--- config.mk ---
export PLATFORM = asap7
export DESIGN_NAME = unary_decoder
export DESIGN_NICKNAME = d
export VERILOG_FILES = /design/src/rtl/unary_decoder.sv
export SDC_FILE = /design/constraint.sdc
export NUM_CORES = 1
export LEC_CHECK = 0
export ABC_CLOCK_PERIOD_IN_PS = 970
export BUFFER_PORTS_ARGS = -buffer_cell BUFx2_ASAP7_75t_R
export CORE_ASPECT_RATIO = 0.7
export CORE_UTILIZATION = 40
export CORNER = WC
export DETAILED_ROUTE_END_ITERATION = 10
export SETUP_SLACK_MARGIN = 20.0
export SYNTH_ARGS = -nofsm -noshare
export SYNTH_HDL_FRONTEND = slang
export SYNTH_SLANG_ARGS = --single-unit
--- constraint.sdc ---
# times in ps, capacitances in fF
create_clock -name clk -period 970 [get_ports clk]
set_input_delay 194 -clock clk [delete_from_list [all_inputs] [get_ports clk]]
set_output_delay 194 -clock clk [all_outputs]
set_load 5 [all_outputs]
--- src/rtl/unary_decoder.sv ---
// Decodes a unary (thermometer-style) bit stream into a binary count over a fixed
// window of 2^(BIN_BITS+1) cycles, flagging streams that are not one contiguous run.
module unary_decoder #(
    parameter int BIN_BITS = 4
) (
    input  logic                clk,
    input  logic                reset,
    input  logic                start,
    input  logic                in,
    output logic                busy,
    output logic [BIN_BITS+1:0] count,
    output logic                err,
    output logic                out_valid,
    input  logic                out_ready
);

    localparam int U_BITS = 2 ** (BIN_BITS + 1);
    localparam int CNT_W  = BIN_BITS + 2;
    localparam int CYC_W  = BIN_BITS + 1;

    typedef enum logic [1:0] {
        IDLE,
        COUNT,
        DONE
    } state_e;

    state_e             state_q, state_d;
    logic [CYC_W-1:0]   cyc_q,   cyc_d;
    logic [CNT_W-1:0]   acc_q,   acc_d;
    logic               seen_q,  seen_d;
    logic               gap_q,   gap_d;
    logic               bad_q,   bad_d;
    logic [CNT_W-1:0]   count_q, count_d;
    logic               err_q,   err_d;

    // NOTE: every signal gets its hold value first, so no path leaves one unassigned (no latch).
    always_comb begin
        state_d = state_q;
        cyc_d   = cyc_q;
        acc_d   = acc_q;
        seen_d  = seen_q;
        gap_d   = gap_q;
        bad_d   = bad_q;
        count_d = count_q;
        err_d   = err_q;

        unique case (state_q)
            IDLE: begin
                if (start) begin
                    // The start cycle is window sample 0.
                    state_d = COUNT;
                    cyc_d   = CYC_W'(1);
                    acc_d   = CNT_W'(in);
                    seen_d  = in;
                    gap_d   = 1'b0;
                    bad_d   = 1'b0;
                end
            end
            COUNT: begin
                if (in) begin
                    acc_d  = acc_q + CNT_W'(1);
                    seen_d = 1'b1;
                    if (gap_q) bad_d = 1'b1;
                end else if (seen_q) begin
                    gap_d = 1'b1;
                end

                if (cyc_q == CYC_W'(U_BITS - 1)) begin
                    state_d = DONE;
                    cyc_d   = '0;
                    count_d = acc_d;
                    err_d   = bad_d;
                end else begin
                    cyc_d = cyc_q + CYC_W'(1);
                end
            end
            DONE: begin
                if (out_ready) state_d = IDLE;
            end
            default: state_d = IDLE;
        endcase
    end

    // NOTE: sequential state uses non-blocking assignments so all flops update together.
    always_ff @(posedge clk or posedge reset) begin
        if (reset) begin
            state_q <= IDLE;
            cyc_q   <= '0;
            acc_q   <= '0;
            seen_q  <= 1'b0;
            gap_q   <= 1'b0;
            bad_q   <= 1'b0;
            count_q <= '0;
            err_q   <= 1'b0;
        end else begin
            state_q <= state_d;
            cyc_q   <= cyc_d;
            acc_q   <= acc_d;
            seen_q  <= seen_d;
            gap_q   <= gap_d;
            bad_q   <= bad_d;
            count_q <= count_d;
            err_q   <= err_d;
        end
    end

    assign busy      = (state_q != IDLE);
    assign out_valid = (state_q == DONE);
    assign count     = count_q;
    assign err       = err_q;

endmodule

--- asap7_excerpts/config.mk ---
# From asap7/config.mk (excerpt)
# A value set with ?= is a default, which the design's own settings replace.
export DONT_USE_CELLS          = *x1p*_ASAP7* *xp*_ASAP7*
export DONT_USE_CELLS          += SDF* ICG*
export IO_PLACER_H             ?= M4
export IO_PLACER_V             ?= M5
export PLACE_DENSITY ?= 0.60
export MIN_ROUTING_LAYER       ?= M2
export MIN_CLK_ROUTING_LAYER   ?= M4
export MAX_ROUTING_LAYER       ?= M7
--- asap7_excerpts/tech.lef ---
# From asap7/lef/asap7_tech_1x_201209.lef (excerpt)
LAYER M2
  TYPE ROUTING ;
  DIRECTION HORIZONTAL ;
  WIDTH 0.018 ;
  PITCH 0.045 0.036 ;
END M2
LAYER M3
  TYPE ROUTING ;
  DIRECTION VERTICAL ;
  PITCH 0.036 ;
  WIDTH 0.018 ;
END M3
LAYER M4
  TYPE ROUTING ;
  DIRECTION HORIZONTAL ;
  PITCH 0.048 ;
  WIDTH 0.024 ;
END M4
LAYER M5
  TYPE ROUTING ;
  DIRECTION VERTICAL ;
  PITCH 0.048 ;
  WIDTH 0.024 ;
END M5
LAYER M6
  TYPE ROUTING ;
  DIRECTION HORIZONTAL ;
  PITCH 0.064 ;
  WIDTH 0.032 ;
END M6
LAYER M7
  TYPE ROUTING ;
  DIRECTION VERTICAL ;
  PITCH 0.064 ;
  WIDTH 0.032 ;
  TYPE ROUTING ;
  DIRECTION VERTICAL ;
END M7
# From asap7/lef/asap7sc7p5t_28_R_1x_220121a.lef (excerpt)
SITE asap7sc7p5t
  CLASS CORE ;
  SIZE 0.054 BY 0.270 ;
END asap7sc7p5t
--- asap7_excerpts/setRC.tcl ---
# From asap7/setRC.tcl (excerpt)
# kohm/um and fF/um, for estimates until the routed wires are extracted.
set_layer_rc -layer M2 -resistance 4.62311E-02 -capacitance 1.84542E-01
set_layer_rc -layer M3 -resistance 3.63251E-02 -capacitance 1.53955E-01
set_layer_rc -layer M4 -resistance 2.03083E-02 -capacitance 1.89434E-01
set_layer_rc -layer M5 -resistance 1.93005E-02 -capacitance 1.71593E-01
set_layer_rc -layer M6 -resistance 1.18619E-02 -capacitance 1.76146E-01
set_layer_rc -layer M7 -resistance 1.25311E-02 -capacitance 1.47030E-01
set_wire_rc -signal -resistance 3.23151E-02 -capacitance 1.73323E-01
set_wire_rc -clock -resistance 5.13971E-02 -capacitance 1.44549E-01
--- asap7_excerpts/cells.lib ---
/* An excerpt, not the whole library; the values are those that the flow read. It holds, for a
   selection of cell families, the type with the most instances after synthesis (run 1). Some cells
   of the worst setup path after layout (run 1) are included. Some of that path's arcs have their
   delay table, in full. Further tables are examples, with their first few index points only. All
   files have the units and conditions of the first. Everything else is left out. */
/* asap7/lib/NLDM/asap7sc7p5t_INVBUF_RVT_SS_nldm_220122.lib.gz */
library (asap7sc7p5t_INVBUF_RVT_SS_nldm_211120) {
  delay_model : table_lookup;
  capacitive_load_unit (1,ff);
  leakage_power_unit : "1pW";
  time_unit : "1ps";
  voltage_unit : "1V";
  nom_temperature : 100;
  nom_voltage : 0.63;
  operating_conditions (PVT_0P63V_100C) {
    process : 1;
    temperature : 100;
    voltage : 0.63;
  }
  lu_table_template (delay_template_7x7_x1) {
    variable_1 : input_net_transition;
    variable_2 : total_output_net_capacitance;
  }
  cell (BUFx2_ASAP7_75t_R) {
    area : 0.0729;
    pin (Y) {
      direction : output;
      function : "A";
      timing () {
        related_pin : "A";
        timing_sense : positive_unate;
        timing_type : combinational;
        cell_fall (delay_template_7x7_x1) {
          index_1 ("5, 10, 20, 40, 80, 160, 320");
          index_2 ("1.44, 2.88, 5.76, 11.52, 23.04, 46.08, 92.16");
          values ( \
            "27.6902, 32.3373, 40.2369, 54.6986, 82.7959, 138.678, 250.223", \
            "29.3422, 33.9744, 41.8852, 56.3616, 84.4575, 140.361, 251.908", \
            "32.9584, 37.607, 45.5072, 60.0092, 88.1342, 144.035, 255.588", \
            "39.9892, 44.6455, 52.5143, 66.8659, 94.9252, 150.788, 262.339", \
            "51.0861, 56.051, 64.2226, 78.8034, 106.827, 162.144, 273.686", \
            "65.5947, 71.0918, 79.6918, 94.6481, 122.853, 178.479, 288.892", \
            "84.2326, 90.3932, 99.7744, 115.247, 143.56, 199.475, 310.949" \
          );
        }
      }
    }
    pin (A) {
      direction : input;
      capacitance : 0.5065;
      rise_capacitance : 0.5065;
      fall_capacitance : 0.506375;
    }
  }
  cell (INVx1_ASAP7_75t_R) {
    area : 0.04374;
    leakage_power () {
      value : 707.158;
    }
    pin (Y) {
      direction : output;
      function : "!A";
      timing () {
        related_pin : "A";
        timing_sense : negative_unate;
        timing_type : combinational;
        cell_fall (delay_template_7x7_x1) {
          index_1 ("5, 10, 20, 40, 80, 160, 320");
          index_2 ("0.72, 1.44, 2.88, 5.76, 11.52, 23.04, 46.08");
          values ( \
            "8.10077, 11.6397, 18.61, 32.5206, 60.4052, 116.053, 227.272", \
            "10.0385, 13.475, 20.5114, 34.4091, 62.2385, 117.783, 229.035", \
            "13.3213, 17.2632, 24.2587, 38.2193, 66.037, 121.527, 232.688", \
            "17.9629, 23.5335, 31.9242, 45.8725, 73.6283, 129.002, 240.03", \
            "24.2246, 32.2549, 44.0278, 61.344, 89.3587, 144.255, 254.776", \
            "32.7812, 43.8698, 60.0924, 84.6722, 119.795, 176.055, 286.655", \
            "43.8774, 59.4999, 82.2933, 116.631, 166.354, 236.966, 349.355" \
          );
        }
      }
    }
    pin (A) {
      direction : input;
      capacitance : 0.578766;
      rise_capacitance : 0.578766;
      fall_capacitance : 0.578112;
    }
  }
}
/* asap7/lib/NLDM/asap7sc7p5t_OA_RVT_SS_nldm_211120.lib.gz */
library (asap7sc7p5t_OA_RVT_SS_nldm_211120) {
  cell (OAI21x1_ASAP7_75t_R) {
    area : 0.11664;
    leakage_power () {
      value : 1909.21;
    }
    pin (Y) {
      direction : output;
      function : "(!A1 * !A2) + (!B)";
    }
    pin (A1) {
      direction : input;
      capacitance : 1.02824;
      rise_capacitance : 1.02824;
      fall_capacitance : 1.01848;
    }
    pin (A2) {
      direction : input;
      capacitance : 0.874367;
      rise_capacitance : 0.874367;
      fall_capacitance : 0.872499;
    }
    pin (B) {
      direction : input;
      capacitance : 1.16756;
      rise_capacitance : 1.16664;
      fall_capacitance : 1.16756;
    }
  }
}
/* asap7/lib/NLDM/asap7sc7p5t_SEQ_RVT_SS_nldm_220123.lib */
library (asap7sc7p5t_SEQ_RVT_SS_nldm_220123) {
  power_lut_template (passive_power_template_7x1) {
    variable_1 : input_transition_time;
  }
  cell (DFFASRHQNx1_ASAP7_75t_R) {
    area : 0.37908;
    leakage_power () {
      value : 4004.39;
    }
    pin (QN) {
      direction : output;
      function : "IQN";
    }
    pin (CLK) {
      direction : input;
      capacitance : 0.433982;
      rise_capacitance : 0.433982;
      fall_capacitance : 0.433396;
      internal_power () {
        when : "(!D * !RESETN * !SETN * !QN)";
        rise_power (passive_power_template_7x1) {
          index_1 ("5, 10, 20");
          values ( \
            "0.212268, 0.210696, 0.208206" \
          );
        }
      }
    }
    pin (D) {
      direction : input;
      capacitance : 0.527811;
      rise_capacitance : 0.527811;
      fall_capacitance : 0.521693;
    }
    pin (RESETN) {
      direction : input;
      capacitance : 0.704025;
      rise_capacitance : 0.704025;
      fall_capacitance : 0.701066;
    }
    pin (SETN) {
      direction : input;
      capacitance : 1.02641;
      rise_capacitance : 1.02641;
      fall_capacitance : 1.0259;
    }
    ff (IQN,IQNN) {
      clear : "!SETN";
      clocked_on : "CLK";
      next_state : "!D";
      preset : "!RESETN";
    }
  }
}
/* asap7/lib/NLDM/asap7sc7p5t_SIMPLE_RVT_SS_nldm_211120.lib.gz */
library (asap7sc7p5t_SIMPLE_RVT_SS_nldm_211120) {
  lu_table_template (delay_template_7x7_x1) {
    variable_1 : input_net_transition;
    variable_2 : total_output_net_capacitance;
  }
  cell (AND2x2_ASAP7_75t_R) {
    area : 0.08748;
    pin (Y) {
      direction : output;
      function : "(A * B)";
      timing () {
        related_pin : "A";
        timing_sense : positive_unate;
        timing_type : combinational;
        cell_fall (delay_template_7x7_x1) {
          index_1 ("5, 10, 20, 40, 80, 160, 320");
          index_2 ("1.44, 2.88, 5.76, 11.52, 23.04, 46.08, 92.16");
          values ( \
            "29.7527, 34.4868, 42.5076, 57.0719, 85.2622, 141.189, 252.828", \
            "31.3607, 36.1011, 44.1189, 58.6922, 86.8876, 142.822, 254.451", \
            "34.9035, 39.6551, 47.6741, 62.2518, 90.4581, 146.419, 258.05", \
            "42.3114, 47.0452, 55.0957, 69.66, 97.8873, 153.835, 265.47", \
            "54.4402, 59.4088, 67.629, 82.23, 110.448, 166.352, 277.993", \
            "70.7507, 76.2048, 84.874, 99.809, 128.063, 183.918, 295.538", \
            "92.7815, 98.9218, 108.398, 123.932, 152.463, 208.434, 320.044" \
          );
        }
      }
    }
    pin (A) {
      direction : input;
      capacitance : 0.447496;
      rise_capacitance : 0.447496;
      fall_capacitance : 0.437154;
    }
    pin (B) {
      direction : input;
      capacitance : 0.490388;
      rise_capacitance : 0.489888;
      fall_capacitance : 0.490388;
    }
  }
  cell (NAND2x1_ASAP7_75t_R) {
    area : 0.08748;
    leakage_power () {
      value : 1019.9;
    }
    pin (Y) {
      direction : output;
      function : "(!A) + (!B)";
    }
    pin (A) {
      direction : input;
      capacitance : 0.924899;
      rise_capacitance : 0.924899;
      fall_capacitance : 0.89242;
    }
    pin (B) {
      direction : input;
      capacitance : 0.924444;
      rise_capacitance : 0.924352;
      fall_capacitance : 0.924444;
    }
  }
}
# Word level (Yosys, flattened, before mapping)
# Index checks and enable logic that the tools add are counted.
# W data, S select, Z words.
[op_classes]
addsub = 2
mul = 0
div_mod_pow = 0
order_cmp = 0
eq_ne = 9
n_shift = 0
muxes = 20
bitwise = 0
n_reduce_logical = 8
[op_table]
columns = ["op", "n"]
rows = [
  ["$mux W6", 2],
  ["$pmux W6 S2", 1],
  ["$mux W5", 2],
  ["$ne A2 B2 Y1 const B", 5],
  ["$pmux W5 S2", 1],
  ["$mux W1", 7],
  ["$add A6 B1 Y6 const B", 1],
  ["$mux W2", 3],
  ["$pmux W1 S2", 3],
  ["$pmux W2 S3", 1],
  ["$reduce_and A3 Y1", 2],
  ["$add A5 B1 Y5 const B", 1],
  ["$eq A5 B5 Y1 const B", 1],
  ["$reduce_and A2 Y1", 2],
  ["$reduce_and A4 Y1", 1],
  ["$reduce_bool A2 Y1", 2],
  ["$eq A2 B1 Y1 const B", 1],
  ["$eq A2 B2 Y1 const B", 1],
  ["$logic_not A2 Y1", 1],
  ["$ne A2 B1 Y1 const B", 1],
]
[word_totals]
register_bits = 23
latchBits = 0
mem_bits_rw = 0
mem_bits_ro = 0
inputBits = 5
output_inout_bits = 9
wordCells = 47
memories = 0

# Longest topological paths before layout
# Gate-level depths: netlist (run 1).
[depth]
ltp_word = 3
depth_mapped = 7
depth_no_buf = 4

# Least setup slack after synthesis (run 1)
# No wires, ideal clock.
[synth_timing]
path_type = "input-to-reg"
start = "input port in"
end = "register acc_q[4]"
setup_ps = 37.0
arrival_time_ps = 414.7
t_required_ps = 933.0
setup_slack_ps = 518.2
cell_stages = 5
path_buffers = 1
cell_sequence = "BUFx2 INVx1 OR5x1 OA21x2 NOR2x1"
[synth_via]
elab_chain_cells = 2
[synth_rtl]
columns = ["element", "line_no", "source"]
rows = [
  ["from (decl)", "9", "input logic in,"],
  ["$mux W6", "60", "if (in) begin"],
  ["$pmux W6 S2", "47", "unique case (state_q)"],
  ["to (signal assigned)", "89", "acc_q <= '0;"],
  ["to (signal assigned)", "98", "acc_q <= acc_d;"],
  ["to (decl)", "29", "logic [CNT_W-1:0] acc_q, acc_d;"],
]
# Every way passes these cells.
# A chain may end at the register's enable or synchronous reset.

# Worst setup path in the final report (run 1)
[layout_timing]
start = "register state_q[1]"
end = "output port out_valid"
[layout_via]
elab_chain_cells = 1
[layout_rtl]
columns = ["element", "line_no", "source"]
rows = [
  ["from (decl)", "27", "state_e state_q, state_d;"],
  ["from (signal assigned)", "96", "state_q <= state_d;"],
  ["$eq A2 B2 Y1", "108", "assign out_valid = (state_q == DONE);"],
  ["to (decl)", "13", "output logic out_valid,"],
]
# Every way passes these cells.

# The excerpt's cells in the synthesized netlist (run 1)
[synth_cells_by_type]
columns = ["cell_type", "n", "area_um2"]
rows = [
  ["DFFASRHQNx1", 23, 8.719],
  ["INVx1", 15, 0.656],
  ["OAI21x1", 12, 1.400],
  ["NAND2x1", 11, 0.962],
  ["BUFx2", 4, 0.292],
  ["AND2x2", 2, 0.175],
  ["types not in the excerpt (22)", 54, 6.124],
  ["all cells", 121, 18.327],
]

# Slew, load and delay along the final worst setup path (run 1)
# Extracted parasitics: loads include the wires, and delays are computed at the effective capacitance, not at the whole load.
[layout_launch]
path_type = "reg-to-output"
launch_clock_arrival_ps = 71.4
[layout_arcs]
columns = ["cell_type", "pins", "edge_in_out", "input_wire_delay_ps", "input_slew_ps", "load_cap_fF", "cell_delay_ps", "out_arrival_ps"]
rows = [
  ["DFFASRHQNx1", "CLK to QN", "rise to rise", 0.0, 59.9, 7.40, 147.8, 219.3],
  ["INVx1", "A to Y", "rise to fall", 0.6, 127.3, 1.18, 35.6, 255.4],
  ["AND2x2", "A to Y", "fall to fall", 0.0, 39.3, 0.61, 39.3, 294.8],
  ["BUFx2", "A to Y", "fall to fall", 0.0, 14.6, 5.16, 41.7, 336.5],
]
[layout_path_end]
arrival_time_ps = 336.9
t_required_ps = 776.0
setup_slack_ps = 439.1

==> results.py, run 1 <==
metrics = {
    "final_layout": {
        "antennaDiodeCount": 0,
        "fillers": 226,
        "fin_nets": 158,
        "drive_gt1_frac": 0.257,
        "area_growth_pct": 13.6,
        "final_cells": 192,
    },
    "clocking": {
        "holdBufCountCts": 0,
        "cts_buffers": 3,
        "cts_tree": "done",
        "cts.repair.resized": 0,
        "htreeDepth": 1,
        "root_buffer": "BUFx2",
        "clockBufferDepth": 2,
        "cts.sinks": 23,
        "path_clk_slew_ps": 60,
        "cts_setup_buffers": 0,
        "clock_latency_ps": 73,
    },
    "placed_design": {
        "dp_slack_ps": 503,
        "gp_congestion": 0.466,
        "port_buffers": 13,
        "dp.cells": 188,
        "dpl.hpwl_um": 207,
    },
    "timing": {
        "setup_viol": 0,
        "min_period_ps": 531,
        "clock_skew_ps": 7.51,
        "slew_headroom": 0.207,
        "whs_ps": 80.1,
        "finalHoldViolCount": 0,
        "timing.fmax_ghz": 1.88,
        "layout_setup_ws_ps": 439,
        "tns_ps": 0,
        "rsz0062_at_grt": "no",
        "post-route-period-util": 0.547,
        "final-max-slew-violation-count": 0,
        "worst_pin_slew_ps": 254,
    },
    "drt": {
        "drtIter0Drc": 14,
        "wl_per_cell_um": 1.45,
        "dr.pass1.iters": 2,
        "wl_m2_um": 130,
        "postRouteAntennaNets": 0,
        "routed-wl-m4_um": 26,
        "wl_um": 279,
        "routed_via_density": 5.86,
        "m3_length_um": 117,
        "drc_errors": 0,
        "vias": 1126,
    },
    "global_routing": {
        "grt_usage": 0.0488,
        "grt_pass1_wl_um": 483,
        "grt_pass1_vias": 1032,
        "gr-total-overflow": 0,
        "grt_max_degree": 24,
    },
    "yosys": {
        "synth-seq-cells": 23,
        "synthCells": 121,
        "syn_avg_cell_area_sq_um": 0.151,
        "synth_area_sq_um": 18.3,
        "yosys_warnings": 1,
        "seq_area_frac_synth": 0.476,
        "synth.distinct_cells": 28,
    },
    "worst_setup_path": {
        "cp.required_ps": 776,
        "criticalPathCategory": "flip-flop to primary output",
        "crit_path_max_fanout": 9,
        "critPathCaptureType": "primary output",
        "worstSetupStartpointType": "flip-flop",
        "crit_arrival_ps": 337,
    },
    "floorplan": {
        "core_area_sq_um": 43.4,
        "die_y_um": 7.66,
        "std_cell_rows": 20,
        "ios": 14,
        "chipWidth_um": 10.1,
        "start_util": 0.422,
        "die-area_sq_um": 77.3,
    },
    "power_and_ir_drop": {
        "p_per_area_nw_per_um2": 4990,
        "leakagePower_nw": 182,
        "ir_drop_mv": 1.29,
    },
    "status": {
        "status": "complete, no violations",
    },
    "job": {
        "cap_viol_max_count": 0,
    },
    "worst_hold_path": {
        "min_path_type": "flip-flop to flip-flop",
    },
}
stage by stage:
| stage | cell area (sq um) | util | power [W] |
|---|---|---|---|
| 2_1_floorplan | 19.3 | - | 0.0000894 |
| 3_3_place_gp | 20.4 | 0.469 | 0.0000919 |
| 3_5_place_dp | 20.4 | 0.469 | 0.0000924 |
| 4_1_cts | 20.8 | 0.479 | 0.000105 |
| 5_1_grt | 20.8 | 0.479 | 0.000108 |
| 6_report | 20.8 | 0.479 | 0.000104 |
flip-flops by register name, indices dropped and copies added (netlist names):
signal	flops
count	6
err	1
cyc_q	5
bad_q	1
acc_q	6
seen_q	1
gap_q	1
state_q	2
final timing paths:
check                           slack [ps]  cells after the start        end        from
worst max-delay path                   439                      3  out_valid  state_q[1]
worst min-delay path                    80                      1     seen_q      seen_q
worst max register to register         504                      3   cyc_q[4]    cyc_q[0]
worst min register to register          80                      1     seen_q      seen_q
max in group asynchronous              756                      3     seen_q       reset
min in group asynchronous              169                      3   count[4]       reset
synth_stat cells:
cell	count	area share
NAND2x1	11	0.053
OAI21x1	12	0.076
OA21x2	8	0.045
OR2x2	3	0.014
AO22x2	1	0.0080
NOR2x1	5	0.024
XOR2x2	3	0.026
OR5x1	2	0.013
BUFx3	1	0.0048
AOI211x1	1	0.0095
AND2x2	2	0.0095
DFFASRHQNx1	23	0.48
AOI21x1	1	0.0064
TIEHIx1	1	0.0024
AOI22x1	1	0.0080
BUFx12f	1	0.014
AND4x1	1	0.0056
INVx1	15	0.036
NAND2x2	2	0.016
OR3x1	5	0.024
OA211x2	1	0.0064
AND3x1	3	0.014
BUFx6f	3	0.024
AO21x1	5	0.024
AO32x1	2	0.013
OAI22x1	3	0.024
BUFx2	4	0.016
XNOR2x2	1	0.0088
layout make-up:
| cell class | instances | area (sq um) | share of cell area |
|---|---|---|---|
| tie | 23 | 1.01 | 0.0483 |
| timing repair buffer | 14 | 1.02 | 0.0490 |
| tap | 40 | 1.17 | 0.0560 |
| clock buffer | 4 | 0.423 | 0.0203 |
| sequential | 23 | 8.72 | 0.419 |
| multi-input combinational | 73 | 7.83 | 0.376 |
| inverter | 15 | 0.656 | 0.0315 |
worst max-delay path, stage by stage, from the launching register on:
cell         delay (ps)
DFFASRHQNx1         148
INVx1                36
AND2x2               39
BUFx2                42
logic make-up after synthesis:
kind of cell	Yosys count	synth area share
buffers and inverters	24	0.0947
XOR/XNOR	4	0.0350
flip-flops	23	0.476
AO/OA/AOI/OAI	35	0.220
other	1	0.00239
AND/OR/NAND/NOR	34	0.173
power breakdown:
part / total (W) / internal, W / switching, W
sequential: 0.0000455 / 0.0000349 / 0.0000105
combinational: 0.0000458 / 0.0000220 / 0.0000236
clock: 0.0000126 / 0.00000589 / 0.00000673
total: 0.000104 / 0.0000629 / 0.0000408
cell usage in the layout, fill, tap and decap left out, types with 3 or more instances in the layout:
cell,count
OAI22x1,3
NOR2x1,5
NAND2x1,11
OAI21x1,12
TIEHIx1,23
BUFx2,17
INVx1,15
OA21x2,8
XOR2x2,3
OR2x2,3
DFFASRHQNx1,23
OR3x1,5
AO21x1,5
AND3x1,3
metal layers:
| metal | track usage | up-vias | share of wire |
|---|---|---|---|
| M7 | 0 | - | 0 |
| M6 | 0 | 0 | 0 |
| M5 | 0.00954 | 0 | 0.018 |
| M4 | 0.0230 | 6 | 0.093 |
| M3 | 0.0802 | 59 | 0.42 |
| M2 | 0.130 | 623 | 0.47 |
| M1 | - | 438 | - |
Note: power is estimated with default switching activity, not from simulation.
==> inputs of run 2 (changes only) <==
--- a/config.mk
+++ b/config.mk
@@ -5,7 +5,8 @@
 export SDC_FILE = /design/constraint.sdc
 export NUM_CORES = 1
 export LEC_CHECK = 0
-export ABC_CLOCK_PERIOD_IN_PS = 970
+export ABC_AREA = 1
+export ABC_CLOCK_PERIOD_IN_PS = 465
 export BUFFER_PORTS_ARGS = -buffer_cell BUFx2_ASAP7_75t_R
 export CORE_ASPECT_RATIO = 0.7
 export CORE_UTILIZATION = 40
==> constraint.sdc (replaced) <==
# times in ps, capacitances in fF
create_clock -name clk -period 465 [get_ports clk]
set_input_delay 93 -clock clk [delete_from_list [all_inputs] [get_ports clk]]
set_output_delay 93 -clock clk [all_outputs]
set_load 5 [all_outputs]
==> run 2 against run 1 <==
  * Global-route usage hardly changed
  * Register-to-register slack worse by 450 ps
  * Via count down 4.1%
  * First-iteration DRC count rose by 50%
  * Sequential cell count stayed put
  * Setup slack lost 380 ps
  * Final cell count rose by 2.1%
  * Sequential power is 110% higher
  * Wire length down 4.7%
  * Critical path type is now flip-flop to flip-flop
==> results.py, run 2 <==
metrics = {
    "clocking": {
        "clockBufferDepth": 2,
        "cts.sinks": 23,
        "cts_buffers": 3,
        "clock_latency_ps": 71,
        "holdBufCountCts": 0,
        "cts_setup_buffers": 0,
        "root_buffer": "BUFx2",
        "cts_tree": "done",
        "cts.repair.resized": 0,
        "path_clk_slew_ps": 58,
        "htreeDepth": 1,
    },
    "worst_setup_path": {
        "critPathCaptureType": "flip-flop",
        "worstSetupStartpointType": "flip-flop",
        "crit_path_max_fanout": 15,
        "cp.required_ps": 506,
        "criticalPathCategory": "flip-flop to flip-flop",
        "reg2reg_from": "state_q[1]",
        "r2r_setup_slack_ps": 59,
        "crit_end": "count[2]",
        "crit_arrival_ps": 447,
        "reg2regPathDepth": 5,
        "r2r-end": "count[2]",
        "setup.worst_path.start": "state_q[1]",
    },
    "placed_design": {
        "port_buffers": 13,
        "gp_congestion": 0.491,
        "dpl.hpwl_um": 207,
    },
    "drt": {
        "drc_errors": 0,
        "vias": 1080,
        "routed-wl-m4_um": 26,
        "wl_um": 266,
        "m3_length_um": 118,
        "wl_m2_um": 115,
        "postRouteAntennaNets": 0,
        "wl_per_cell_um": 1.36,
        "dr.pass1.iters": 3,
        "drtIter0Drc": 21,
        "routed_via_density": 5.51,
    },
    "yosys": {
        "synth_area_leader_cell": "DFFASRHQNx1",
        "synth.distinct_cells": 28,
        "synth-seq-cells": 23,
        "seq_area_frac_synth": 0.483,
        "synth_simple_gate_area_frac": 0.175,
        "synth_area_sq_um": 18.1,
        "synth_compound_area_frac": 0.182,
        "synth_common_cells": "INVx1 (26), DFFASRHQNx1 (23), NAND2x1 (11)",
        "synth_comb_area_leader": "compound AO/OA/AOI/OAI gates",
        "post-synth-top-count-cell": "INVx1",
        "yosys_warnings": 1,
        "yosys.area.top_type_share": 0.483,
        "async_flop_share": 1.00,
        "synth_area_leaders": "DFFASRHQNx1 (48%), OAI21x1 (6.5%), INVx1 (6.3%)",
        "synth_xor_area_frac": 0.0444,
        "syn_avg_cell_area_sq_um": 0.148,
        "ys.flop_type": "DFFASRHQNx1",
        "synthCells": 122,
        "synth-adder-area-share": 0,
    },
    "timing": {
        "tns_ps": 0,
        "final-max-slew-violation-count": 0,
        "rsz0062_at_grt": "no",
        "post-route-period-util": 0.874,
        "timing.fmax_ghz": 2.46,
        "slew_headroom": 0.515,
        "worst_pin_slew_ps": 155,
        "clock_skew_ps": 6.99,
        "finalHoldViolCount": 0,
        "setup_viol": 0,
        "min_period_ps": 406,
    },
    "final_layout": {
        "utilization": 0.483,
        "multi_input_area_sq_um": 7.25,
        "fillers": 230,
        "antennaDiodeCount": 0,
        "drive_gt1_frac": 0.231,
        "layout_commonest_cell": "INVx1",
        "final_cell_mix": "INVx1 (26), DFFASRHQNx1 (23), TIEHIx1 (23)",
        "area_growth_pct": 15.5,
        "ff_latch_area_sq_um": 8.72,
        "fin_nets": 162,
    },
    "worst_hold_path": {
        "min_path_type": "primary input to flip-flop",
    },
    "global_routing": {
        "gr-total-overflow": 0,
        "grt_pass1_vias": 1036,
        "grt_pass1_wl_um": 477,
        "grt_max_degree": 24,
        "grt_usage": 0.0486,
    },
    "power_and_ir_drop": {
        "p_per_area_nw_per_um2": 12200,
        "ir_drop_mv": 2.85,
        "leakagePower_nw": 167,
    },
    "floorplan": {
        "start_util": 0.418,
        "ios": 14,
        "core_area_sq_um": 43.2,
        "die_y_um": 7.62,
        "die-area_sq_um": 76.4,
        "chipWidth_um": 10.0,
        "std_cell_rows": 20,
    },
    "status": {
        "status": "complete, no violations",
    },
    "job": {
        "cap_viol_max_count": 0,
    },
}
run 2: cell types whose count changed after synthesis, moves of 3 or more:
| cell | delta |
|---|---|
| INVx1 | +11 |
| OR2x2 | -3 |
| NAND2x2 | +3 |
| OA21x2 | -6 |
| BUFx6f | -3 |
| OR3x1 | -4 |
run 2: how the worst min path moves through the flow:
stage / endpoint / slack [ps] / depth (start not counted) / from
final: state_q[1] / 46 / 3 / out_ready
after global routing: state_q[1] / 42 / 3 / out_ready
after CTS: state_q[1] / 44 / 3 / out_ready
after detailed placement: acc_q[2] / 95 / 1 / acc_q[2]
after global placement: acc_q[2] / 95 / 1 / acc_q[2]
after floorplan: acc_q[2] / 90 / 1 / acc_q[2]
run 2: cells by family after synthesis:
family / Yosys count
other: 1
AO/OA/AOI/OAI: 29
XOR/XNOR: 5
buffers and inverters: 35
flip-flops: 23
AND/OR/NAND/NOR: 29
run 2: area by class of cell:
type	count	area share
clock buffers	4	0.0140
inverters	29	0.0671
multi-input cells	63	0.348
flip-flops and latches	23	0.418
well taps	40	0.0559
tie cells	23	0.0483
repair buffers	14	0.0490
run 2: worst max-delay path, cell delays in order (launching register included):
cell,delay [ps]
DFFASRHQNx1,132
NAND2x2,75
INVx6,30
NAND2x2,79
NAND2x1,35
OAI21x1,18
run 2: power breakdown:
part            total, W  switching, W  internal [W]
Combinational   0.000139     0.0000820     0.0000568
Clock          0.0000201     0.0000133    0.00000684
Sequential     0.0000958     0.0000158     0.0000800
Total           0.000255      0.000111      0.000144
run 2: through the flow:
step	setup WS (ps)	std cells	power (W)	hold WS (ps)	area [sq um]
2_1_floorplan	112	144	0.000224	90.1	19.0
3_3_place_gp	75.7	192	0.000236	95.5	20.6
3_5_place_dp	64.2	192	0.000238	95.1	20.6
4_1_cts	53.5	196	0.000257	44.4	20.8
5_1_grt	42.8	196	0.000267	41.9	20.8
6_report	58.6	196	0.000255	46.0	20.8
run 2: routing by layer:
metal,part of all wire,track usage
M5,0.019,0.0119
M4,0.098,0.0246
M6,0,0
M2,0.43,0.117
M3,0.44,0.0865
M7,0,0
